$ cat src/rtl/alu_4_bit_pkg.sv
`default_nettype none
// ============================================================================
// Module   : alu_4_bit_pkg
// Purpose  : Opcode encodings, operand width default and opcode helpers for
//            the registered 4-bit signed ALU.
// Revision : 1.0 - initial release
// ============================================================================
package alu_4_bit_pkg;

  localparam int WIDTH_DEFAULT = 4;

  typedef logic [2:0] alu_op_t;

  // Bit 2 doubles as Binvert/carry-in, so SUB and SLT sit in the upper half.
  localparam alu_op_t OP_AND  = 3'b000;
  localparam alu_op_t OP_OR   = 3'b001;
  localparam alu_op_t OP_ADD  = 3'b010;
  localparam alu_op_t OP_NAND = 3'b011;
  localparam alu_op_t OP_NOR  = 3'b100;
  localparam alu_op_t OP_RSVD = 3'b101;
  localparam alu_op_t OP_SUB  = 3'b110;
  localparam alu_op_t OP_SLT  = 3'b111;

  function automatic logic is_arith(input alu_op_t op);
    return (op == OP_ADD) || (op == OP_SUB) || (op == OP_SLT);
  endfunction

endpackage
`default_nettype wire

$ cat src/rtl/alu_1bit_slice.sv
`default_nettype none
// ============================================================================
// Module   : alu_1bit_slice
// Purpose  : One bit of the ALU: logic ops, full adder with B inversion and
//            the SLT "less" pass-through. Set/overflow are used on the MSB.
// Revision : 1.0 - initial release
// ============================================================================
module alu_1bit_slice
  import alu_4_bit_pkg::*;
(
  input  logic       a,
  input  logic       b,
  input  logic       binvert,
  input  logic       cin,
  input  logic       less,
  input  logic [2:0] op,
  output logic       result,
  output logic       cout,
  output logic       set,
  output logic       overflow
);

  logic w_b_eff;
  logic w_sum;

  assign w_b_eff  = b ^ binvert;
  assign w_sum    = a ^ w_b_eff ^ cin;
  assign cout     = (a & w_b_eff) | (a & cin) | (w_b_eff & cin);
  assign set      = w_sum;
  // Only meaningful on the MSB: carry in versus carry out.
  assign overflow = cin ^ cout;

  // Logic ops use the raw B; only the adder sees the inverted operand.
  always_comb begin
    result = 1'b0;
    case (op)
      OP_AND:  result = a & b;
      OP_OR:   result = a | b;
      OP_ADD:  result = w_sum;
      OP_NAND: result = ~(a & b);
      OP_NOR:  result = ~(a | b);
      OP_RSVD: result = 1'b0;
      OP_SUB:  result = w_sum;
      OP_SLT:  result = less;
      default: result = 1'b0;
    endcase
  end

endmodule
`default_nettype wire

$ cat src/rtl/alu_4_bit.sv
`default_nettype none
// ============================================================================
// Module   : alu_4_bit
// Purpose  : Registered 4-bit signed ALU (AND/OR/NAND/NOR/ADD/SUB/SLT) with
//            Zero and signed Overflow flags, one cycle latency.
//            Define ALU_4_BIT_SLT_SIGNED_FIX_EN for an overflow-corrected SLT.
// Revision : 1.0 - initial release
// ============================================================================
module alu_4_bit
  import alu_4_bit_pkg::*;
#(
  parameter int WIDTH = WIDTH_DEFAULT
) (
  input  logic             clk,
  input  logic             rst,
  input  logic [WIDTH-1:0] A,
  input  logic [WIDTH-1:0] B,
  input  logic [2:0]       Operation,
  output logic [WIDTH-1:0] Result,
  output logic             Zero,
  output logic             Overflow
);

  logic [WIDTH-1:0] w_result;
  logic             w_msb_set;
  logic             w_msb_ovf;
  logic             w_slt_bit;
  logic             w_zero;
  logic             w_overflow;

  logic [WIDTH-1:0] r_result;
  logic             r_zero;
  logic             r_overflow;

  for (genvar i = 0; i < WIDTH; i++) begin : g_slice
    logic w_cin;
    logic w_res;

    if (i == 0) begin : g_cin_lsb
      assign w_cin = Operation[2];
    end else begin : g_cin_chain
      assign w_cin = g_slice[i-1].g_low.w_cout;
    end

    if (i == WIDTH - 1) begin : g_msb
      logic w_unused_cout;
      alu_1bit_slice u_slice (
        .a        (A[i]),
        .b        (B[i]),
        .binvert  (Operation[2]),
        .cin      (w_cin),
        .less     (1'b0),
        .op       (Operation),
        .result   (w_res),
        .cout     (w_unused_cout),
        .set      (w_msb_set),
        .overflow (w_msb_ovf)
      );
    end else begin : g_low
      logic w_cout;
      logic w_unused_set;
      logic w_unused_ovf;
      // The SLT set bit feeds the LSB only; upper bits read zero.
      alu_1bit_slice u_slice (
        .a        (A[i]),
        .b        (B[i]),
        .binvert  (Operation[2]),
        .cin      (w_cin),
        .less     ((i == 0) ? w_slt_bit : 1'b0),
        .op       (Operation),
        .result   (w_res),
        .cout     (w_cout),
        .set      (w_unused_set),
        .overflow (w_unused_ovf)
      );
    end

    assign w_result[i] = w_res;
  end

`ifdef ALU_4_BIT_SLT_SIGNED_FIX_EN
  assign w_slt_bit = w_msb_set ^ w_msb_ovf;
`else
  assign w_slt_bit = w_msb_set;
`endif

  assign w_zero     = ~|w_result;
  assign w_overflow = is_arith(Operation) & w_msb_ovf;

  always_ff @(posedge clk or posedge rst) begin
    if (rst) begin
      r_result   <= '0;
      r_zero     <= 1'b1;
      r_overflow <= 1'b0;
    end else begin
      r_result   <= w_result;
      r_zero     <= w_zero;
      r_overflow <= w_overflow;
    end
  end

  assign Result   = r_result;
  assign Zero     = r_zero;
  assign Overflow = r_overflow;

endmodule
`default_nettype wire

$ cat config.mk
export PLATFORM = asap7
export DESIGN_NAME = alu_4_bit
export DESIGN_NICKNAME = d
export VERILOG_FILES = /design/src/rtl/alu_4_bit_pkg.sv /design/src/rtl/alu_1bit_slice.sv /design/src/rtl/alu_4_bit.sv
export SDC_FILE = /design/constraint.sdc
export NUM_CORES = 1
export LEC_CHECK = 0
export BUFFER_PORTS_ARGS = -buffer_cell BUFx4_ASAP7_75t_R
export CELL_PAD_IN_SITES_DETAIL_PLACEMENT = 1
export CELL_PAD_IN_SITES_GLOBAL_PLACEMENT = 1
export CORE_ASPECT_RATIO = 1.4
export CORE_MARGIN = 2.5
export CORE_UTILIZATION = 40
export CORNER = TC
export CTS_CLUSTER_DIAMETER = 20
export DETAILED_ROUTE_END_ITERATION = 6
export HOLD_SLACK_MARGIN = 8.0
export PLACE_DENSITY_LB_ADDON = 0.1
export SLEW_MARGIN = 10
export SYNTH_ARGS = -nofsm -noshare
export SYNTH_HDL_FRONTEND = slang
export SYNTH_SLANG_ARGS = --single-unit
$ cat constraint.sdc
# times in ps, capacitances in fF
create_clock -name clk -period 355 [get_ports clk]
set_clock_uncertainty 5 [all_clocks]
set_input_delay 53.25 -clock clk [delete_from_list [all_inputs] [get_ports clk]]
set_output_delay 53.25 -clock clk [all_outputs]
set_load 5 [all_outputs]
Yosys cells after proc, flatten, opt, wreduce, memory -nomap -nowiden
Cells that the tools add are included.
{"block": "op_classes", "eq_ne": 7, "muxes": 4, "bitwise_logic": 50, "n_reduce_logical": 7}
{"operator": "1-bit one-hot mux with 6 select lines", "count": 3}
{"operator": "1-bit bitwise AND", "count": 17}
{"operator": "1-bit XOR", "count": 13}
{"operator": "3-bit equality test, second input constant", "count": 4}
{"operator": "1-bit OR", "count": 12}
{"operator": "1-bit inverter", "count": 8}
{"operator": "1-bit one-hot mux with 7 select lines", "count": 1}
{"operator": "3-bit by 2-bit equality test with 1-bit output, second input constant", "count": 2}
{"operator": "2-bit OR reduction", "count": 2}
{"operator": "4-bit OR reduction", "count": 1}
{"operator": "3-bit by 1-bit equality test with 1-bit output, second input constant", "count": 1}
{"operator": "3-bit logical NOT", "count": 1}
{"operator": "1-bit logical OR", "count": 2}
{"operator": "1-bit logical NOT", "count": 1}
{"block": "totals", "reg_bits": 6, "out_inout_bits": 6, "wordCells": 71}

Depth between registers and ports, before layout
Gate-level depths: netlist (run 1).
{"block": "depth", "ltp_word": 15, "depth_mapped": 10, "depth_no_buf": 9}

By module
Synthesis (run 1) repeated with hierarchy kept, for this count alone.
{"block": "unflattened", "cells_unflattened": 83, "area_unflattened_um2": 10.221}
{"mod": "alu_1bit_slice", "instances": 4, "cells_each": 16, "area_per_inst_um2": 1.808}
{"mod": "alu_4_bit", "instances": 1, "cells_each": 19, "area_per_inst_um2": 2.989}

Worst setup path after synthesis (run 1)
Ideal clock, no wire load.
{"block": "synth_timing", "path_type": "input port to flip-flop", "startpoint": "in Operation[2]", "endpoint": "reg r_zero (netlist: Zero)", "setup_ps": 21.7, "arrival_ps": 317.7, "slack_ps": 10.6, "cell_stages": 10, "n_path_buf": 2, "path_cell_list": "BUFx4f > XOR2x2 > FAx1 > FAx1 > BUFx4f > AND2x2 > AO32x1 > OA21x2 > OAI22x1 > AND4x2"}
{"block": "synth_between", "elab_chain_len": 14}
{"item": "start, declared", "line": "alu_4_bit.sv:18", "source": "input logic [2:0] Operation,"}
{"item": "1-bit XOR", "line": "alu_1bit_slice.sv:26", "source": "assign w_b_eff = b ^ binvert;"}
{"item": "1-bit bitwise AND", "line": "alu_1bit_slice.sv:28", "source": "assign cout = (a & w_b_eff) | (a & cin) | (w_b_eff & cin);"}
{"item": "1-bit OR (2 in a row)", "line": "alu_1bit_slice.sv:28"}
{"item": "1-bit bitwise AND", "line": "alu_1bit_slice.sv:28"}
{"item": "1-bit OR (2 in a row)", "line": "alu_1bit_slice.sv:28"}
{"item": "1-bit bitwise AND", "line": "alu_1bit_slice.sv:28"}
{"item": "1-bit OR (2 in a row)", "line": "alu_1bit_slice.sv:28"}
{"item": "1-bit XOR", "line": "alu_1bit_slice.sv:27", "source": "assign w_sum = a ^ w_b_eff ^ cin;"}
{"item": "1-bit one-hot mux with 7 select lines or 1-bit one-hot mux with 6 select lines (tied branches)", "line": "alu_1bit_slice.sv:36", "source": "case (op)"}
{"item": "4-bit OR reduction (*)", "line": "alu_4_bit.sv:87", "source": "assign w_zero = ~|w_result;"}
{"item": "1-bit logical NOT (*)", "line": "alu_4_bit.sv:87"}
{"item": "named net w_zero", "line": "alu_4_bit.sv:28", "source": "logic w_zero;"}
{"item": "end signal, assigned", "line": "alu_4_bit.sv:97", "source": "r_zero <= w_zero;"}
{"item": "end, declared", "line": "alu_4_bit.sv:32", "source": "logic r_zero;"}
The timed path passes the listed nets; every way through them passes the cells marked *.

Worst setup path after layout (run 1)
Ends and elaborated chain as after synthesis.

==> results of run 1 <==
-- routing by layer --
layer  routed length (um)  part of all wire
M7                      0                 0
M6                      0                 0
M5                     13             0.056
M4                     25              0.11
M3                    126              0.54
M2                     69              0.29
-- state kept, by name, indices dropped and copies added (netlist names) --
register	cells
Overflow	1
Zero	1
Result	4
-- power by group through the flow --
stage / clock, mW / sequential (mW) / combinational (mW)
6_report: 0.0155 / 0.0187 / 0.0435
4_1_cts: 0.0158 / 0.0188 / 0.0440
3_5_place_dp: 0 / 0.0191 / 0.0440
3_3_place_gp: 0 / 0.0190 / 0.0433
2_1_floorplan: 0 / 0.0189 / 0.0313
5_1_grt: 0.0166 / 0.0189 / 0.0457
-- per-stage QoR --
stage,total power [mW],utilization,instances
after floorplan,0.05022,-,91
after global placement,0.06228,0.5646,153
after detailed placement,0.06301,0.5646,153
after CTS,0.07853,0.5739,156
after global routing,0.08117,0.5739,156
final,0.07778,0.5739,156
-- worst paths after layout --
check / start / to / slack (ps)
max: Operation[2] / Zero$_DFF_PP1_ / 35
min: rst / Result[1]$_DFF_PP0_ / 29
max in group asynchronous: rst / Zero$_DFF_PP1_ / 283
min in group clk: Operation[1] / Overflow$_DFF_PP0_ / 53
-- kinds of logic after synthesis --
kind of cell,share of synthesized area
xor gates and xnor gates,0.09855
buffers and inverters,0.1565
and+or+nand+nor,0.1913
adders and majority gates,0.05362
DFF,0.2261
AOI/OAI and AO/OA,0.2696
other,0.004348
-- final cells by class --
type | instances | area [um^2]
inverters | 21 | 0.9331
repair buffers | 25 | 2.449
fillers | 200 | 10.05
clock buffers | 3 | 0.2187
flip-flops and latches | 6 | 2.274
well taps | 42 | 1.225
tie cells | 6 | 0.2624
multi-input cells | 53 | 6.167
-- layout by cell type, fill, tap and decap left out, types with 3 or more instances in the layout --
cell type,instances
AND3x1,4
INVx1,20
AOI21x1,3
OR4x1,3
BUFx3,7
AO21x1,4
BUFx4,18
TIEHIx1,6
DFFASRHQNx1,6
AO32x1,4
BUFx2,3
AND2x2,5
OA21x2,4
==> results.md, run 1 <==
- Via density: about 5.2
- TritonCTS Buffers: 3
- ANT cells: 0
- Core Area: 23.58 um^2
- P per Cell Area: 5749 nW/um^2
- FMAX: about 3100 MHz
- Most frequent CP cell: FAx1
- M2 usage: 0.04221
- Crit path max-delay family: compound AO/OA/AOI/OAI gates
- Worst slew margin: 0.8055
- Synth warn: 1
- Share of cells above drive strength 1: 0.4298
- Setup violators final: 0
- Fraction of power consumed by combinational cells: 0.560
- P_leak: approximately 9.4 nW
- Root buffer cell: BUFx2
- Int Power: slightly below 0.05 mW
- CP Cell Sequence: BUFx4 > XOR2x2 > FAx1 > FAx1 > BUFx3 > NAND2x1 > AO32x1 > OA21x2 > OAI22x1 > AND4x2
- DR vias: between 800 and 900
- FFs w/ async S/R, synth: 1.000
- Largest net degree at the start of global routing: 17
- GRT Total Usage: 0.02888
- # DRC: 0
- Slowest cell on crit path: FAx1
- Worst path bufs/invs: 2
- GPL Wtd Cong: ~0.49
- Die width: 9.238 um
- Max-Cap Viols: 0
- Die Ht: between 10 and 15 um
- Mapped Cells: 86
- Hold Path Class: input pin to asynchronous set/reset pin
- Clock power share: 0.199
- Area growth, synth to finish: 34.50%
- CTS Hold Bufs: 0
- Post-DP HPWL: 211.4 um
- Resize count post-CTS: 0
- Post-Route Hold Slack: ~29 ps
- Setup_tns: 0 ps
- Final worst path period share: 0.9007
- Final #Nets: approximately 130
- DRT iter0 DRCs: 15
- CTS tree: done
- CP Max Fanout: 5
- Yosys top cell area share: 0.2261
- Ys flop type: DFFASRHQNx1
- Drt first pass iters: 2
- Worst-Margin Slew: approximately 62 ps
- Drt total wl: roughly 230 um
- Crit end category: flip-flop
- M3 usage: 0.06465
- Grt M4 use: 0.01344
- Worst path max stage delay: 41 ps
- First-pass GRT wire length: between 300 and 400 um
- Clock Path Buffers: 2
- Synth top area cells: DFFASRHQNx1 (23%), INVx1 (8.7%), AO32x1 (4.6%)
- Post-route cell area: roughly 14 um^2
- Clock transition at path regs: approximately 12 ps
- Sw Share: 0.3804
- Wirelength per Cell: roughly 1.5 um
- Status: finished, final reports clean
- Final worst setup slack: ~35 ps
- Critical path depth: 10
- Yosys reg bits: 6
- Number of H-tree levels: 1
- Worst path arrival time: roughly 330 ps
- P_sw: approximately 0.03 mW
- Fin. max-slew vios: 0
- Sequential Power Share: 0.241
- Grt total ovfl: 0
- # rows: 21
- Register area share after synthesis: 0.2261
- RSZ-0062 raised after global routing: no
- Yosys top cell by area: DFFASRHQNx1
- Synth cell count leaders: INVx1 (20), DFFASRHQNx1 (6), AND2x2 (5)
- Post-DP Area: around 13 um^2
- # port buffers: 18
- Count leader, synth: INVx1
- CP Launch Type: input pin
- Synth unique cells: 31
- Mapped Area: approximately 10 um^2
- Final hold vios: 0
- Vias in the first global route: 823
- Gr busiest metal: M3
- Clk sinks: 6
- Crit path kind: input pin to flip-flop
- Tmin final: between 300 and 400 ps
- Dpl ws: -5.176 ps
- Post-DRT Antenna Nets: 0
- Die area: about 100 um^2
- Starting density of the core: 0.4267
- VDD IR-drop max: approximately 2000 uV
- # IOs: 19
- Worst path required time: ~370 ps
- # Post-CTS Setup Buffers: 0
- Average size of a mapped cell: about 0.12 um^2
No activity file was read; power rests on OpenSTA's default activity.
==> run 2: changes to the inputs <==
- BUFFER_PORTS_ARGS: -buffer_cell BUFx4_ASAP7_75t_R -> unset
- CORE_ASPECT_RATIO: 1.4 -> unset
- CORE_UTILIZATION: 40 -> 45
- DONT_BUFFER_PORTS: unset -> 1
==> run 2 against run 1 <==
Global-route usage about the same. Non-clock buffer count down 23. Hold slack got worse by 14 ps. Core utilization fell by 2.8 points. Maximum frequency increased by 0.51%. Count of clock-buffer cells in the layout unchanged. Highest routed layer unchanged.
==> results.md, run 2 (synthesized netlist as in run 1, its figures left out) <==
- Status: finished, final reports clean
- CP Launch Type: input pin
- CTS tree: done
- Drt first pass iters: 4
- Post-DRT Antenna Nets: 0
- P per Cell Area: ~5900 nW/um^2
- Setup violators final: 0
- FF+latch area: 2.274 um^2
- CTS Hold Bufs: 1
- GRT Total Usage: 0.02876
- Max-Cap Viols: 0
- Clk sinks: 6
- Via density: between 5 and 6
- TritonCTS Buffers: 3
- Die Ht: slightly below 10 um
- ANT cells: 0
- DR WL M3: 90 um
- Post-DP HPWL: ~190 um
- Tmin final: 318.1 ps
- Filler cell count: 161
- # rows: 16
- Design Power: around 0.064 mW
- Fin. max-slew vios: 0
- Max reg flops: 4
- Slowest cell on crit path: FAx1
- Wirelength per Cell: around 1.8 um
- Root buffer cell: BUFx2
- Commonest non-fill, non-tap cell in the layout: INVx1
- Largest net degree at the start of global routing: 17
- Final worst path period share: 0.8961
- Vias in the first global route: 714
- DR vias: 730
- WL M2: 83 um
- Worst slew margin: 0.6828
- Resize count post-CTS: 0
- Final #Nets: around 110
- Number of H-tree levels: 1
- # port buffers: 0
- Critical path depth: 10
- M4 wire len: between 20 and 30 um
- Placed Cells: between 100 and 150
- # IOs: 19
- Final hold vios: 0
- Crit path max-delay family: compound AO/OA/AOI/OAI gates
- Worst-Margin Slew: 101.5 ps
- Fin util: 0.5458
- Worst path max stage delay: slightly below 60 ps
- Starting density of the core: 0.5014
- P_leak: between 6 and 7 nW
- Most frequent CP cell: FAx1
- Fin cells: approximately 120
- Grt total ovfl: 0
- Core Area: approximately 20 um^2
- Drt total wl: around 220 um
- Area of the multi-input gates: 6.167 um^2
- First-pass GRT wire length: roughly 340 um
- # DRC: 0
- Crit path kind: input pin to flip-flop
- Hold Path Class: input pin to flip-flop
- DRT iter0 DRCs: 13
- CP Max Fanout: 6
- Worst path required time: about 370 ps
- Clock transition at path regs: 11 ps
- RSZ-0062 raised after global routing: no
- Share of cells above drive strength 1: 0.2857
- VDD IR-drop max: between 1500 and 2000 uV
- Final worst setup slack: 36.90 ps
- Clock Path Buffers: 2
- Commonest cells after routing, fill and taps aside: INVx1 (20), DFFASRHQNx1 (6), TIEHIx1 (6), AND2x2 (5)
- Worst path arrival time: around 330 ps
- Dpl ws: -0.1148 ps
- FMAX: 3144 MHz
- Area growth, synth to finish: 8.843%
- CP Cell Sequence: AND2x2 > AO21x1 > FAx1 > FAx1 > BUFx3 > NAND2x1 > AO32x1 > OA21x2 > OAI22x1 > AND4x2
- Crit end category: flip-flop
- # Post-CTS Setup Buffers: 0
- Worst path bufs/invs: 1
- Die area: about 95 um^2
- Hold depth: 1
- Die width: between 9 and 10 um
- GPL Wtd Cong: roughly 0.49
run 2: cell count changes in the layout (fill, tap and decap cells not counted), sizes merged:
cell	before	now
BUF	28	5
run 2: final timing paths:
path / from / endpoint / slack, ps
setup / recovery: A[0] / Zero$_DFF_PP1_ / 37
hold / removal: Operation[1] / Overflow$_DFF_PP0_ / 14
max in group asynchronous: rst / Zero$_DFF_PP1_ / 290
min in group asynchronous: rst / Result[1]$_DFF_PP0_ / 22
run 2: cell type report:
type                       count  area share
tie                            6     0.02397
timing repair buffer           2     0.01465
clock buffer                   3     0.01997
multi-input combinational     53      0.5632
tap                           32     0.08522
inverter                      21     0.08522
sequential                     6      0.2077
run 2: power breakdown:
| group | leakage, nW | switching (mW) | internal, mW |
|---|---|---|---|
| sequential | 0.993 | 0.000637 | 0.0181 |
| clock | 0.205 | 0.00645 | 0.00854 |
| combinational | 5.39 | 0.0170 | 0.0135 |
run 2: stage by stage:
step	hold WS, ps	TNS [ps]	cell area (um^2)
final	14.46	0	10.95
after global routing	13.14	0	10.95
after CTS	13.99	0	10.95
after detailed placement	42.34	-0.1148	10.66
after global placement	42.12	0	10.66
after floorplan	40.41	0	10.28
run 2: metal layers:
layer / global-route usage / part of all wire / vias up
M5: 0.01979 / 0.090 / 0
M4: 0.02083 / 0.12 / 11
M3: 0.04795 / 0.41 / 40
M1: - / - / 284
M6: 0 / 0 / 0
M7: 0 / 0 / -
M2: 0.05434 / 0.38 / 395
==> run 3: changes to the inputs <==
- CELL_PAD_IN_SITES_GLOBAL_PLACEMENT: 1 -> 2
- CORE_ASPECT_RATIO: unset -> 1.4
- CORE_UTILIZATION: 45 -> 34
- TNS_END_PERCENT: unset -> 50
- clock period: 355 -> 280 ps (I/O delays scaled with it)
==> run 3 against run 2 <==
Hold slack got worse by 3.5 ps. Via count fell by 1.5%. Count of clock-buffer cells in the layout did not move. Final cell count rose by 15%. Setup slack got worse by 33 ps. Core utilization fell by 13 points. Sequential share of layout area fell by 1.5 points. Flip-flop and latch count did not move. Critical path depth did not move. Global-route usage fell by 0.30 points. Final area rose by 7.9%. First-iteration DRC count rose by 77%. Critical endpoint unchanged.
==> results.md, run 3 (synthesized netlist as in run 1, its figures left out) <==
- GRT Total Usage: 0.02575
- TritonCTS Buffers: 3
- Worst path required time: 292 ps
- Placed Cells: between 100 and 150
- # DRC: 0
- Starting density of the core: 0.3571
- Setup violators final: 0
- Top Layer Used: M5
- Fin cells: between 100 and 150
- Max-Cap Viols: 0
- Sw Share: 0.3659
- VDD IR-drop max: ~2600 uV
- Number of H-tree levels: 1
- # rows: 23
- Sequential Power Share: 0.282
- Die Ht: between 10 and 15 um
- RSZ-0062 raised after global routing: yes
- FMAX: between 3000 and 4000 MHz
- Worst-Margin Slew: slightly above 50 ps
- Largest net degree at the start of global routing: 17
- Filler cell count: between 150 and 200
- ANT cells: 0
- Drt first pass iters: 3
- Final worst path period share: 0.9870
- P_sw: around 0.031 mW
- CP Launch Type: input pin
- Die width: between 9 and 10 um
- WL M2: about 66 um
- Hold Path Class: input pin to asynchronous set/reset pin
- Wirelength per Cell: between 1.5 and 2 um
- Fin. max-slew vios: 0
- Grt total ovfl: 0
- Int Power: approximately 0.053 mW
- Final #Nets: approximately 110
- Dpl ws: -46.05 ps
- Clock Path Buffers: 2
- Commonest non-fill, non-tap cell in the layout: INVx1
- CTS tree: done
- Root buffer cell: BUFx2
- Worst slew margin: 0.8378
- Final hold vios: 0
- Clk sinks: 6
- Share of cells above drive strength 1: 0.3158
- GPL Wtd Cong: ~0.51
- Area growth, synth to finish: 17.39%
- Core Area: 28.17 um^2
- CP Max Fanout: 5
- # port buffers: 0
- Drt total wl: between 200 and 250 um
- P per Cell Area: approximately 7000 nW/um^2
- DR WL M3: approximately 110 um
- Crit path kind: input pin to flip-flop
- Post-DP HPWL: approximately 200 um
- DRT iter0 DRCs: 23
- Critical path origin: A[0]
- Commonest cells after routing, fill and taps aside: INVx1 (20), DFFASRHQNx1 (6), TIEHIx1 (6), BUFx2 (5)
- Worst path arrival time: between 200 and 300 ps
- Final worst setup slack: between 3 and 4 ps
- Post-DRT Antenna Nets: 0
- Clock power share: 0.227
- Max reg flops: 4
- Status: finished, final reports clean
- Clock transition at path regs: about 12 ps
- P_leak: 7.146 nW
- Tmin final: 276.4 ps
- # IOs: 19
- M4 wire len: ~27 um
- Via density: slightly above 5
- Crit end category: flip-flop
- DR vias: between 700 and 800
- Die area: 109.8 um^2
- Vias in the first global route: between 700 and 800
- Fraction of power consumed by combinational cells: 0.492
- First-pass GRT wire length: ~350 um
-- run 3: changes by cell type in the layout (fill, tap and decap cells not counted), sizes merged --
cell  previous run  this run
BUF              5         9
-- run 3: final cells by class --
type / count / area [um^2] / share of cell area
clock buffers: 3 / 0.2187 / 0.01852
inverters: 21 / 0.9331 / 0.07901
multi-input cells: 53 / 6.284 / 0.5321
flip-flops and latches: 6 / 2.274 / 0.1926
well taps: 46 / 1.341 / 0.1136
tie cells: 6 / 0.2624 / 0.02222
repair buffers: 6 / 0.4957 / 0.04198
-- run 3: path summary, 6_finish.rpt --
check                                 endpoint  cells past startpoint  slack, ps
max                             Zero$_DFF_PP1_                     10          4
min                        Result[2]$_DFF_PP0_                      2         11
max in group asynchronous       Zero$_DFF_PP1_                      2        226
min in group clk            Overflow$_DFF_PP0_                      2         21
-- run 3: power groups by stage --
stage               Combinational, mW  Sequential (mW)  Clock (mW)
floorplan                      0.0408           0.0240           0
global placement               0.0414           0.0241           0
detailed placement             0.0414           0.0242           0
CTS                            0.0422           0.0238      0.0199
global route                   0.0440           0.0239      0.0204
finish                         0.0415           0.0238      0.0191
-- run 3: stage by stage --
| step | hold slack, ps | setup TNS, ps | power, mW | utilization | area, um^2 |
|---|---|---|---|---|---|
| after global placement | 31.39 | -141.6 | 0.06548 | 0.4042 | 11.39 |
| final | 10.97 | 0 | 0.08436 | 0.4193 | 11.81 |
| after global routing | 12.04 | -14.25 | 0.08825 | 0.4193 | 11.81 |
| after detailed placement | 32.52 | -151.6 | 0.06562 | 0.4042 | 11.39 |
| after CTS | 10.75 | -4.765 | 0.08589 | 0.4193 | 11.81 |
| after floorplan | 29.16 | -85.29 | 0.06485 | - | 10.48 |
-- run 3: metal layers --
| metal | up-vias | global-route usage |
|---|---|---|
| M2 | 389 | 0.03974 |
| M6 | 0 | 0 |
| M3 | 27 | 0.05157 |
| M4 | 12 | 0.01738 |
| M1 | 291 | - |
| M7 | - | 0 |
| M5 | 0 | 0.01767 |
-- run 3: repair_timing --
action / 4_1_cts / 5_1_grt
setup buffers: 0 / 0
resized for setup: 1 / 0
hold endpoints to repair: 7 / 0
endpoints found under the setup margin: 3 / 3
hold buffers: 2 / 0
pin swaps: 4 / 1
-- run 3: critical path, cell delays in order --
cell and delay, ps:
AND2x4 16, AO21x1 24, FAx1 29, FAx1 25
BUFx3 29, AND2x4 20, AO32x1 27, OA21x2 25
OAI22x1 15, AND4x2 35
